===== src/rtl/mux21_rr_arbiter_if.sv =====
// Handshake and data bundle between the two requesters and the
// round-robin arbiter. The arbiter takes the slave side.
interface mux21_rr_arbiter_if #(
   parameter int DATA_W = 8
);
   logic              req1;
   logic              req2;
   logic [DATA_W-1:0] in1;
   logic [DATA_W-1:0] in2;
   logic              gnt1;
   logic              gnt2;
   logic              sel;
   logic [DATA_W-1:0] out;
   logic              out_valid;

   modport master (
      output req1, req2, in1, in2,
      input  gnt1, gnt2, sel, out, out_valid
   );

   modport slave (
      input  req1, req2, in1, in2,
      output gnt1, gnt2, sel, out, out_valid
   );
endinterface


===== src/rtl/mux21_rr_arbiter.sv =====
// Two-requester round-robin arbiter owning the select of a 2:1 mux.
// Grants one requester at a time, limits a contested grant to MAX_HOLD
// cycles, and registers the selected word with a valid flag.
//
// state | meaning
// IDLE  | no grant; sel holds its last value, hold is 0
// G1    | requester 1 granted, sel = 0
// G2    | requester 2 granted, sel = 1
module mux21_rr_arbiter #(
   parameter int DATA_W   = 8,
   parameter int MAX_HOLD = 4
) (
   input logic               clk,
   input logic               rst,
   mux21_rr_arbiter_if.slave bus
);

   localparam int HOLD_W = $clog2(MAX_HOLD + 1);
   localparam logic [HOLD_W-1:0] HOLD_TOP = HOLD_W'(MAX_HOLD - 1);

   typedef enum logic [1:0] {
      IDLE = 2'd0,
      G1   = 2'd1,
      G2   = 2'd2
   } state_t;

   state_t              state_q;
   state_t              state_d;
   logic [HOLD_W-1:0]   hold_q;
   logic [HOLD_W-1:0]   hold_d;
   // last_is2 = 1 means requester 2 was served last; reset gives the first
   // tie to requester 1.
   logic                last_is2_q;
   logic                last_is2_d;
   logic                sel_q;
   logic                sel_d;
   logic [DATA_W-1:0]   out_q;
   logic                valid_q;

   // Next-state, hold counter, select and last-served decision.
   always_comb begin
      state_d    = state_q;
      hold_d     = '0;
      last_is2_d = last_is2_q;
      sel_d      = sel_q;

      unique case (state_q)
         IDLE: begin
            if (bus.req1 && bus.req2) state_d = last_is2_q ? G1 : G2;
            else if (bus.req1)        state_d = G1;
            else if (bus.req2)        state_d = G2;
         end
         G1: begin
            if (!bus.req1)                              state_d = bus.req2 ? G2 : IDLE;
            else if (bus.req2 && (hold_q == HOLD_TOP))  state_d = G2;
         end
         G2: begin
            if (!bus.req2)                              state_d = bus.req1 ? G1 : IDLE;
            else if (bus.req1 && (hold_q == HOLD_TOP))  state_d = G1;
         end
         default: state_d = IDLE;
      endcase

      // Staying in a grant counts up and saturates so a lone requester
      // keeps its grant; entering a grant or idling clears the count.
      if ((state_d != IDLE) && (state_d == state_q)) begin
         hold_d = (hold_q == HOLD_TOP) ? hold_q : hold_q + HOLD_W'(1);
      end

      if (state_d == G1) begin
         sel_d      = 1'b0;
         last_is2_d = 1'b0;
      end else if (state_d == G2) begin
         sel_d      = 1'b1;
         last_is2_d = 1'b1;
      end
   end

   // Control registers: grant state, hold counter, last served, select.
   always_ff @(posedge clk or posedge rst) begin
      if (rst) begin
         state_q    <= IDLE;
         hold_q     <= '0;
         last_is2_q <= 1'b1;
         sel_q      <= 1'b0;
      end else begin
         state_q    <= state_d;
         hold_q     <= hold_d;
         last_is2_q <= last_is2_d;
         sel_q      <= sel_d;
      end
   end

   // Data path: capture the word of whoever held the grant before this edge.
   always_ff @(posedge clk or posedge rst) begin
      if (rst) begin
         out_q   <= '0;
         valid_q <= 1'b0;
      end else begin
         valid_q <= (state_q == G1) || (state_q == G2);
         if (state_q == G1)      out_q <= bus.in1;
         else if (state_q == G2) out_q <= bus.in2;
      end
   end

   assign bus.gnt1      = (state_q == G1);
   assign bus.gnt2      = (state_q == G2);
   assign bus.sel       = sel_q;
   assign bus.out       = out_q;
   assign bus.out_valid = valid_q;

endmodule


===== src/flat_wrapper.sv =====
// flat-port wrapper written by rule: the top's interface ports become plain ports
module mux21_rr_arbiter_flat 
#(
   parameter int DATA_W   = 8,
   parameter int MAX_HOLD = 4
)
  (clk, rst, bus_req1, bus_req2, bus_in1, bus_in2, bus_gnt1, bus_gnt2, bus_sel, bus_out, bus_out_valid);
  mux21_rr_arbiter_if #(.DATA_W(DATA_W)) bus_i ();
  input logic clk;
  input logic rst;
  input wire logic [$bits(bus_i.req1)-1:0] bus_req1;
  input wire logic [$bits(bus_i.req2)-1:0] bus_req2;
  input wire logic [$bits(bus_i.in1)-1:0] bus_in1;
  input wire logic [$bits(bus_i.in2)-1:0] bus_in2;
  output wire logic [$bits(bus_i.gnt1)-1:0] bus_gnt1;
  output wire logic [$bits(bus_i.gnt2)-1:0] bus_gnt2;
  output wire logic [$bits(bus_i.sel)-1:0] bus_sel;
  output wire logic [$bits(bus_i.out)-1:0] bus_out;
  output wire logic [$bits(bus_i.out_valid)-1:0] bus_out_valid;
  assign bus_i.req1 = bus_req1;
  assign bus_i.req2 = bus_req2;
  assign bus_i.in1 = bus_in1;
  assign bus_i.in2 = bus_in2;
  assign bus_gnt1 = bus_i.gnt1;
  assign bus_gnt2 = bus_i.gnt2;
  assign bus_sel = bus_i.sel;
  assign bus_out = bus_i.out;
  assign bus_out_valid = bus_i.out_valid;
  mux21_rr_arbiter #(.DATA_W(DATA_W), .MAX_HOLD(MAX_HOLD)) u_core (.clk(clk), .rst(rst), .bus(bus_i));
endmodule

===== config.mk =====
export PLATFORM = asap7
export DESIGN_NAME = mux21_rr_arbiter_flat
export DESIGN_NICKNAME = d
export VERILOG_FILES = /design/src/rtl/mux21_rr_arbiter_if.sv /design/src/rtl/mux21_rr_arbiter.sv /design/src/flat_wrapper.sv
export SDC_FILE = /design/constraint.sdc
export NUM_CORES = 1
export LEC_CHECK = 0
export ABC_AREA = 1
export BUFFER_PORTS_ARGS = -buffer_cell BUFx4_ASAP7_75t_R
export CORE_ASPECT_RATIO = 1.2
export CORE_MARGIN = 0.5
export CORE_UTILIZATION = 51
export CORNER = BC
export CTS_CLUSTER_DIAMETER = 25
export DETAILED_ROUTE_END_ITERATION = 10
export HOLD_SLACK_MARGIN = 2.0
export PLACE_DENSITY = 0.9
export SYNTH_ARGS = -nofsm -noshare
export SYNTH_HDL_FRONTEND = slang
export SYNTH_SLANG_ARGS = --single-unit
export TNS_END_PERCENT = 20

===== constraint.sdc =====
# times in ps, capacitances in fF
create_clock -name clk -period 220 [get_ports clk]
set_clock_uncertainty 10 [all_clocks]
set_input_delay 11 -clock clk [delete_from_list [all_inputs] [get_ports clk]]
set_output_delay 11 -clock clk [all_outputs]
set_load 5 [all_outputs]

Word-level counts from Yosys, hierarchy flattened --
Index checks and enable logic that the tools add are counted.
Word-level totals: register bits after elaboration 16, latch bits 0, bits in writable memories 0, memory bits (read-only) 0, input bits 20, word-level logic and storage cells 40, memories kept 0
Operators by class: $add $sub $neg 1, $mul 0, div/mod/pow operators 0, order comparisons 0, equal/unequal tests 7, shift-type cells 0, multiplexer cells 17, bitwise operators 0, reductions and logical operators 9
Operator list (number):
- 2-bit 2-to-1 mux | 9
- 8-bit 2-to-1 mux | 2
- 3-bit 2-to-1 mux | 2
- 2-bit case mux with 3 select lines | 1
- 2-bit nonzero test | 3
- 2-bit by 1-bit equality test with 1-bit output, second input constant | 2
- 2-bit equality test, second input constant | 2
- 1-bit logical AND | 4
- 3-bit by 1-bit adder with 3-bit output, second input constant | 1
- 3-bit by 2-bit equality test with 1-bit output, second input constant | 1
- 1-bit 2-to-1 mux | 3
- 2-bit equality test | 1
- 2-bit logical NOT | 1
- 2-bit inequality test, second input constant | 1
- 1-bit logical OR | 1

Depth between registers and ports, before layout --
Gate-level depths: netlist (run 1).
depth in word-level cells 8, mapped depth 7, depth with buffers taken out 7

Worst setup path after synthesis (run 1) --
Ideal clock, no wire load.
path type register -> register, start register u_core.state_q[1], end register u_core.sel_q, in the netlist u_core.bus.sel, arrival time 138.5 ps, slack 56.5 ps, stages on the path, launching flop included 8, path buffers 0, period minus slack after synthesis 163.5 ps, path through DFFASRHQNx1 -> INVx3 -> NAND2x2 -> NOR2x2 -> OAI21x1 -> NAND2x2 -> NOR2x2 -> AOI21x1
On the way: cells in the longest elaborated chain, start to end 6
Ends and longest elaborated chain:
- start, declared | RTL line mux21_rr_arbiter.sv:27 | state_t state_q;
- start signal, assigned | RTL line mux21_rr_arbiter.sv:87 | state_q <= state_d;
- 2-bit 2-to-1 mux | RTL line mux21_rr_arbiter.sv:51 | else if (bus.req2) state_d = G2;
- 2-bit 2-to-1 mux | RTL line mux21_rr_arbiter.sv:50 | else if (bus.req1) state_d = G1;
- 2-bit 2-to-1 mux | RTL line mux21_rr_arbiter.sv:49 | if (bus.req1 && bus.req2) state_d = last_is2_q ? G1 : G2;
- 2-bit case mux with 3 select lines * | RTL line mux21_rr_arbiter.sv:47 | unique case (state_q)
- 2-bit by 1-bit equality test with 1-bit output / 2-bit equality test (equally long branches) | RTL line mux21_rr_arbiter.sv:70, mux21_rr_arbiter.sv:73
- 1-bit 2-to-1 mux / 2-bit nonzero test (equally long branches)
- end signal, assigned | RTL line mux21_rr_arbiter.sv:90 | sel_q <= sel_d;
- end, declared | RTL line mux21_rr_arbiter.sv:35 | logic sel_q;
Every way passes the cells marked *; elsewhere a longest branch is shown, timed or not. A chain may end at the register's enable or synchronous reset.

Worst setup path in the final report (run 1) --
start register u_core.state_q[0], end output bus_gnt2
On the way: cells in the longest elaborated chain, start to end 1
Ends and longest elaborated chain:
- 2-bit equality test | RTL line mux21_rr_arbiter.sv:107 | assign bus.gnt2 = (state_q == G2);
- end, declared | RTL line flat_wrapper.sv:16 | output wire logic [$bits(bus_i.gnt2)-1:0] bus_gnt2;
Every way passes these cells.

==> run metrics, run 1 <==
Detailed Route Iter0 Violations 20; critical path type register to primary output; share of the synthesized area in the top cell type 44.07%; core area 25.37 um2; Final Critical Period 197.4 ps; fin crit share 89.73%; reg2reg path depth 5; Die ar. 38.41 um2; CTS tree done; DRC 0; GR Overflow Total 0; total length of routed wires 291 um; die height 6.690 um; top post-synthesis cells by area DFFASRHQNx1 44%, AO221x1 8.5%, INVx1 6.0%; PD cells 37,660 nW/um2; Inst Count DP 180; row count 20; ANT nets after route 0; M4 Use GR 3.359%; WHS Path Cells 4; Hold Crit Class input port to register; port bufs 31; M3 GRT Util 23.89%; data required time of the critical path 199 ps; Post-synth ARST share 100.0%; Worst VDD drop 0.01864 V; total power 0.7830 mW; fin nets 192; grt peak-use layer M3; M2 Routed Length 95 um; Worst EP arrival 176 ps; H-Tree Depth 1; wire length of the first global-routing pass 502 um; clock latency at the later pin of the worst-skew pair 33 ps; critical path's slowest cell DFFASRHQNx1; max-cap violations 0; hold worst-path end u_core.bus.out[6]; non-filler cells in the finished layout 211; clock sinks 16; M3 wire length 162 um; Hold WS 6.870 ps; M4 WL 22 um; share of cells above drive strength 1 45.61%; r2r setup slk 36 ps; area delta synth->final 51.05%; IO Count 32; cell leakage power 9.724 nW; Avg Synthesized Cell Area 0.1434 um2; RSZ-0062 raised after global routing false; Synth warnings 1; setup TNS 0 ps; All-Layer GR Usage 10.47%; number of global-route vias before repair 1,143; critical-path cell list NAND2x2 -> INVx1 -> BUFx4; Inserted Diodes 0; FF-to-FF Start u_core.state_q[0]; max incr delay on CP 62 ps; Vias 1,133; Num CTS Buffers 3; FF-to-FF End u_core.bus.out[3]; crit-path max FO 9; die width 5.742 um; synth cell count leaders 19 x INVx1, 16 x DFFASRHQNx1, 8 x AND3x1, 8 x AO221x1, 7 x AOI21x1; worst slew pin tran 47.63 ps; dominant synthesized flop cell DFFASRHQNx1; final setup vio count 0; crit end category primary output; clk buf depth 2; final design utilization 81.95%; HP Start bus_in1[6]; Syn Std Cell Area 13.76 um2; crit path launch type register; largest net degree at the start of global routing 17; RePlAce Congestion 0.4770; largest area contributor in the netlist DFFASRHQNx1; CTS root buffer BUFx2; Avg WL per Cell 1.379 um; clock slew at reported path FFs 22 ps; Slew Viols, Final 0; Hold Fails Final Rpt 0; f_max 5066 MHz; count leader, synth INVx1; Vias/cell 5.370; starting density of the core 54.26%; Syn Inst Count 96; Rel. slew slack 85.12%; hpwl dp 200.1 um; Synth Register Bits 16; Detailed Routing Iterations Pass 1 3; sequential share of the synthesized area 44.07%; distinct cell type count after synthesis 23; status finished, final reports clean; GR Layer Usage M2 20.15%
## logic make-up (layout without fill, tap and decap cells)
family	count (synthesis)	after routing	synth area share (%)
simple gates	29	29	22.88
flops	16	16	44.07
buf+inv	27	87	11.55
compound gates	23	23	21.19
other cells	1	16	0.3178
## flip-flops by register name (all words and copies together), names as in the netlist
register,count
u_core.bus.sel,1
u_core.bus.out_valid,1
u_core.last_is2_q,1
u_core.hold_q,3
u_core.state_q,2
u_core.bus.out,8
## report_power, final
part,switching [mW],internal (mW)
registers,0.0372,0.180
logic,0.266,0.223
clock network,0.0370,0.0389
## stage by stage
stage,setup slack (ps),area [um2]
after floorplan,56.49,14.42
after global placement,56.88,18.43
after detailed placement,52.33,18.43
after CTS,24.06,20.79
after global routing,15.90,20.79
final,22.59,20.79
## worst max-delay path by stage
| stage | start | to | slack [ps] | cells past startpoint |
|---|---|---|---|---|
| 4_1_cts | u_core.state_q[0] | bus_gnt2 | 24 | 3 |
| 2_1_floorplan | u_core.state_q[1] | u_core.bus.sel | 56 | 7 |
| 3_5_place_dp | u_core.hold_q[0] | u_core.bus.sel | 52 | 6 |
| 6_report | u_core.state_q[0] | bus_gnt2 | 23 | 3 |
| 5_1_grt | u_core.state_q[0] | bus_gnt2 | 16 | 3 |
| 3_3_place_gp | u_core.state_q[0] | u_core.bus.out[2] | 57 | 4 |
## layout make-up
cell class / count / area (um2)
Timing Repair Buffer: 60 / 5.307
Tap cell: 40 / 1.166
Fill cell: 110 / 4.578
Multi-Input combinational cell: 52 / 6.065
Inverter: 23 / 1.094
Tie cell: 16 / 0.6998
Sequential cell: 16 / 6.065
Clock buffer: 4 / 0.3937
## timing repair
| action | CTS | global route |
|---|---|---|
| setup buffers | 0 | 0 |
| endpoints found under the hold margin | 25 | 0 |
| resized for setup | 0 | 0 |
| hold buffers | 27 | 0 |
## routing by layer
| metal | vias to the layer above | part of all wire [%] |
|---|---|---|
| M1 | 444 | - |
| M2 | 617 | 33 |
| M3 | 58 | 56 |
| M4 | 14 | 7.6 |
| M5 | 0 | 3.8 |
| M6 | 0 | 0 |
| M7 | - | 0 |
## worst max-delay path: cells and delay by family (launching register included)
kind / cells / cell delay (ps)
buffers and inverters: 2 / 54
flip-flops: 1 / 62
AND/OR/NAND/NOR: 1 / 25
## cells in the final DEF (no fill, tap or decap), types with 4 or more instances in the layout
cell type    count
BUFx4           31
BUFx2           30
INVx1           19
DFFASRHQNx1     16
TIEHIx1         16
AND3x1           8
AO221x1          8
AOI21x1          7
NAND2x1          6
NAND2x2          4
Power figures use the tool's default switching activity.
==> run 2: changes to the inputs <==
- BUFFER_PORTS_ARGS: -buffer_cell BUFx4_ASAP7_75t_R -> -buffer_cell BUFx2_ASAP7_75t_R
==> run 2 against run 1 <==
Combinational power decreased by 6.1%. Sequential cell count unchanged. Global-route usage increased by 0.80 points. Setup slack improved by 5.7 ps. Critical endpoint unchanged. Final cell count increased by 0.95%. Non-clock buffer count increased by 2. Critical path depth unchanged. Die area unchanged.
==> run metrics, run 2 (synthesized netlist as in run 1, its figures left out) <==
Rel. slew slack 68.51% (was 85.12%); ANT nets after route 0 (unchanged); Placed Area 17.44 um2 (was 18.43 um2); core area 25.37 um2 (unchanged); Hold Crit Class input port to register (unchanged); clock sinks 16 (unchanged); non-filler cells in the finished layout 213 (was 211); Design Area, Final 20.02 um2 (was 20.79 um2); FF-to-FF End u_core.bus.out[3] (unchanged); Avg WL per Cell 1.451 um (was 1.379 um); clock slew at reported path FFs 21 ps (was 22 ps); reg2reg path depth 5 (unchanged); crit end category primary output (unchanged); crit-path max FO 9 (unchanged); Inserted Diodes 0 (unchanged); Hold Fails Final Rpt 0 (unchanged); RePlAce Congestion 0.4754 (was 0.4770); total length of routed wires 309 um (was 291 um); final setup vio count 0 (unchanged); max reg flops 8 (unchanged); GR Overflow Total 0 (unchanged); Hold WS 3.311 ps (was 6.870 ps); crit path launch type register (unchanged); fin crit share 87.15% (was 89.73%); data required time of the critical path 199 ps (about the same); Num CTS Buffers 3 (unchanged); f_max 5216 MHz (was 5066 MHz); IO Count 32 (unchanged); area delta synth->final 45.44% (was 51.05%); CTS tree done (unchanged); die width 5.742 um (unchanged); port bufs 31 (unchanged); die height 6.690 um (unchanged); Vias/cell 5.455 (was 5.370); r2r setup slk 38 ps (was 36 ps); WHS Path Cells 4 (unchanged); most common cell after layout, fill and taps aside BUFx2 (was BUFx4); number of global-route vias before repair 1,174 (was 1,143); Post-CTS Hold Fix Bufs 29 (was 27); Detailed Routing Iterations Pass 1 4 (was 3); Slew Viols, Final 0 (unchanged); cell leakage power 8.828 nW (was 9.724 nW); All-Layer GR Usage 11.27% (was 10.47%); H-Tree Depth 1 (unchanged); Final Critical Period 191.7 ps (was 197.4 ps); row count 20 (unchanged); Detailed Route Iter0 Violations 54 (was 20); clock latency at the later pin of the worst-skew pair 32 ps (was 33 ps); Inst Count DP 179 (was 180); post-CTS sizing 0 (unchanged); largest net degree at the start of global routing 17 (unchanged); Worst VDD drop 0.01602 V (was 0.01864 V); most frequent cells in the layout 64 x BUFx2, 19 x INVx1, 16 x DFFASRHQNx1, 16 x TIEHIx1 (was 31 x BUFx4, 30 x BUFx2, 19 x INVx1, 16 x DFFASRHQNx1, 16 x TIEHIx1); worst slew pin tran 100.8 ps (was 47.63 ps); DRC 0 (unchanged); Worst EP arrival 171 ps (was 176 ps); hold worst-path end u_core.bus.out[0] (was u_core.bus.out[6]); clk buf depth 2 (unchanged); HP Start bus_in1[0] (was bus_in1[6]); share of cells above drive strength 1 46.24% (was 45.61%); PD cells 37,560 nW/um2 (was 37,660 nW/um2); final design utilization 78.91% (was 81.95%); RSZ-0062 raised after global routing false (unchanged); Vias 1,162 (was 1,133); FF-to-FF Start u_core.state_q[0] (unchanged); CTS root buffer BUFx2 (unchanged); max-cap violations 0 (unchanged); hpwl dp 206.3 um (was 200.1 um); starting density of the core 54.26% (unchanged); status finished, final reports clean (unchanged); setup TNS 0 ps (unchanged); # Post-CTS Setup Buffers 0 (unchanged); Die ar. 38.41 um2 (unchanged); critical path type register to primary output (unchanged); wire length of the first global-routing pass 527 um (was 502 um); fin nets 194 (was 192)
## run 2: changes by cell type in the layout (fill, tap and decap cells not counted), sizes merged
cell  delta
BUF      +2
## run 2: per-stage QoR
stage	power [mW]	worst slack (ps)
after global placement	0.6137	56.74
after global routing	0.7760	20.35
after CTS	0.7471	28.24
after detailed placement	0.6200	52.36
final	0.7518	28.27
after floorplan	0.5515	56.49
## run 2: area by class of cell
class	count	area [um2]
tie cells	16	0.6998
fillers	125	5.351
flip-flops and latches	16	6.065
repair buffers	62	4.534
multi-input cells	52	6.065
well taps	40	1.166
inverters	23	1.094
clock buffers	4	0.3937
## run 2: power breakdown
part	total, mW	switching, mW	internal (mW)
Combinational	0.460	0.268	0.192
Clock	0.0735	0.0347	0.0388
Sequential	0.218	0.0376	0.180
## run 2: routing by layer
layer / track usage [%] / vias up / routed length, um
M7: 0 / - / 0
M6: 0 / 0 / 0
M5: 4.583 / 0 / 11
M4: 2.275 / 14 / 25
M3: 27.02 / 79 / 173
M2: 20.93 / 621 / 98
M1: - / 448 / -
## run 2: worst max path at each step
stage,end,depth (start not counted),slack (ps),from
2_1_floorplan,u_core.bus.sel,7,56,u_core.state_q[1]
3_3_place_gp,u_core.bus.sel,6,57,u_core.hold_q[0]
3_5_place_dp,u_core.bus.sel,6,52,u_core.hold_q[0]
4_1_cts,bus_gnt2,3,28,u_core.state_q[0]
5_1_grt,bus_gnt2,3,20,u_core.state_q[0]
6_report,bus_gnt2,3,28,u_core.state_q[0]
## run 2: critical path: stages (launching register included)
cell	delay, ps
DFFASRHQNx1	61
NAND2x2	25
INVx1	23
BUFx2	27
==> run 3: changes to the inputs <==
- CELL_PAD_IN_SITES_DETAIL_PLACEMENT: unset -> 1
- CELL_PAD_IN_SITES_GLOBAL_PLACEMENT: unset -> 1
- CORE_UTILIZATION: 51 -> 40
- PLACE_DENSITY: 0.9 -> 0.91
==> run 3 against run 2 <==
Fmax fell by 5.3%. Clock power rose by 2%. Register-to-register slack got worse by 7 ps. Die area rose by 23%. Via count rose by 4.9%. Final area rose by 2.0%. Routed wire length rose by 23%. Non-clock buffer count rose by 3. Final cell count rose by 4.2%. Critical path depth did not move. First-iteration DRC count fell by 41%. Largest cell class unchanged.
==> run metrics, run 3 (synthesized netlist as in run 1, its figures left out) <==
status finished, final reports clean (unchanged); hpwl dp 216.7 um (was 206.3 um); clock slew at reported path FFs 22 ps (was 21 ps); Detailed Routing Iterations Pass 1 4 (unchanged); RePlAce Congestion 0.4713 (was 0.4754); share of cells above drive strength 1 47.16% (was 46.24%); cell leakage power 8.959 nW (was 8.828 nW); CTS root buffer BUFx2 (unchanged); final setup vio count 0 (unchanged); most frequent cells in the layout 67 x BUFx2, 19 x INVx1, 16 x DFFASRHQNx1, 16 x TIEHIx1 (was 64 x BUFx2, 19 x INVx1, 16 x DFFASRHQNx1, 16 x TIEHIx1); Worst VDD drop 0.01693 V (was 0.01602 V); DRC 0 (unchanged); Die ar. 47.18 um2 (was 38.41 um2); Vias 1,219 (was 1,162); CTS tree done (unchanged); dpl ws 52.27 ps (was 52.36 ps); Hold Crit Class input port to register (unchanged); Clk pwr share 9.8% (about the same); sequential share of power 28.6% (was 29.0%); Rel. slew slack 67.64% (was 68.51%); Inserted Diodes 0 (unchanged); crit path launch type register (unchanged); Num CTS Buffers 3 (unchanged); row count 23 (was 20); Post-CTS Hold Fix Bufs 31 (was 29); max-cap violations 0 (unchanged); Hold Fails Final Rpt 0 (unchanged); data required time of the critical path 199 ps (about the same); max incr delay on CP 64 ps (was 61 ps); total length of routed wires 381 um (was 309 um); area delta synth->final 48.30% (was 45.44%); Detailed Route Iter0 Violations 32 (was 54); RSZ-0062 raised after global routing false (unchanged); f_max 4942 MHz (was 5216 MHz); sw frac 46.33% (was 45.29%); die height 7.425 um (was 6.690 um); starting density of the core 41.88% (was 54.26%); Pint 0.4123 mW (was 0.4113 mW); post-CTS sizing 0 (unchanged); origin of the worst setup path u_core.state_q[0] (unchanged); H-Tree Depth 1 (unchanged); Slew Viols, Final 0 (unchanged); wire length of the first global-routing pass 596 um (was 527 um); total power 0.7683 mW (was 0.7518 mW); GR Overflow Total 0 (unchanged); PD cells 37,640 nW/um2 (was 37,560 nW/um2); critical path's slowest cell DFFASRHQNx1 (unchanged); worst slew pin tran 103.6 ps (was 100.8 ps); setup slack after layout 17.64 ps (was 28.27 ps); setup TNS 0 ps (unchanged); HP Start bus_in1[5] (was bus_in1[0]); ANT nets after route 0 (unchanged); crit end category primary output (unchanged); core area 32.86 um2 (was 25.37 um2); die width 6.354 um (was 5.742 um); clock latency at the later pin of the worst-skew pair 34 ps (was 32 ps); # Post-CTS Setup Buffers 0 (unchanged); critical path type register to primary output (unchanged); Vias/cell 5.491 (was 5.455); All-Layer GR Usage 10.36% (was 11.27%); Worst EP arrival 181 ps (was 171 ps); FF-to-FF Start u_core.state_q[0] (unchanged); clk buf depth 2 (unchanged); Final Critical Period 202.4 ps (was 191.7 ps); max reg flops 8 (unchanged); critical-path cell list NAND2x2 -> INVx1 -> BUFx2 (unchanged); fin crit share 91.98% (was 87.15%); IO Count 32 (unchanged); fin nets 197 (was 194); port bufs 31 (unchanged); number of global-route vias before repair 1,209 (was 1,174); largest net degree at the start of global routing 17 (unchanged); Avg WL per Cell 1.716 um (was 1.451 um); crit-path max FO 9 (unchanged); most common cell after layout, fill and taps aside BUFx2 (unchanged); clock sinks 16 (unchanged); Sw Pwr 0.3560 mW (was 0.3405 mW); Logic pwr share 61.6% (was 61.2%)
-- run 3: changes by cell type in the layout (fill, tap and decap cells not counted) --
cell / previous run / this run
BUFx2: 64 / 67
-- run 3: metal layers --
layer | global-route usage, % | routed length, um | up-vias
M7 | 0 | 0 | -
M6 | 0 | 0 | 0
M5 | 3.720 | 11 | 0
M4 | 2.618 | 28 | 20
M3 | 23.42 | 213 | 73
M2 | 20.07 | 129 | 672
M1 | - | - | 454
-- run 3: final timing paths --
kind                                     endpoint  slack, ps  cells past startpoint
min in group asynchronous       u_core.bus.out[0]         13                      4
max in group asynchronous       u_core.last_is2_q        143                      4
worst min-delay path            u_core.bus.out[5]          5                      4
worst min register to register  u_core.last_is2_q         30                      1
worst max-delay path                     bus_gnt2         18                      3
worst max register to register  u_core.bus.out[3]         31                      5
-- run 3: worst max-delay path, delay by kind of cell, from the launching register on --
kind	cells	cell delay, ps
simple gates	1	27
flops	1	64
buf+inv	2	55
-- run 3: layout make-up --
class	instances	area, um2
fillers	268	12.45
flip-flops and latches	16	6.065
tie cells	16	0.6998
well taps	46	1.341
repair buffers	65	4.753
inverters	23	1.094
multi-input cells	52	6.065
clock buffers	4	0.3937
-- run 3: power groups by stage --
| stage | registers [mW] | logic (mW) | clock network, mW |
|---|---|---|---|
| floorplan | 0.219 | 0.333 | 0 |
| global placement | 0.220 | 0.396 | 0 |
| detailed placement | 0.220 | 0.403 | 0 |
| CTS | 0.217 | 0.460 | 0.0754 |
| global route | 0.223 | 0.487 | 0.0806 |
| finish | 0.220 | 0.473 | 0.0750 |
-- run 3: stage by stage --
stage / hold slack [ps] / utilization [%] / std cells / cell area (um2)
after global placement: 19.52 / 53.59 / 185 / 17.61
after floorplan: 8.059 / - / 111 / 14.42
after global routing: 2.551 / 62.11 / 222 / 20.41
after CTS: 2.077 / 61.67 / 220 / 20.27
final: 4.509 / 62.11 / 222 / 20.41
after detailed placement: 19.88 / 53.59 / 185 / 17.61
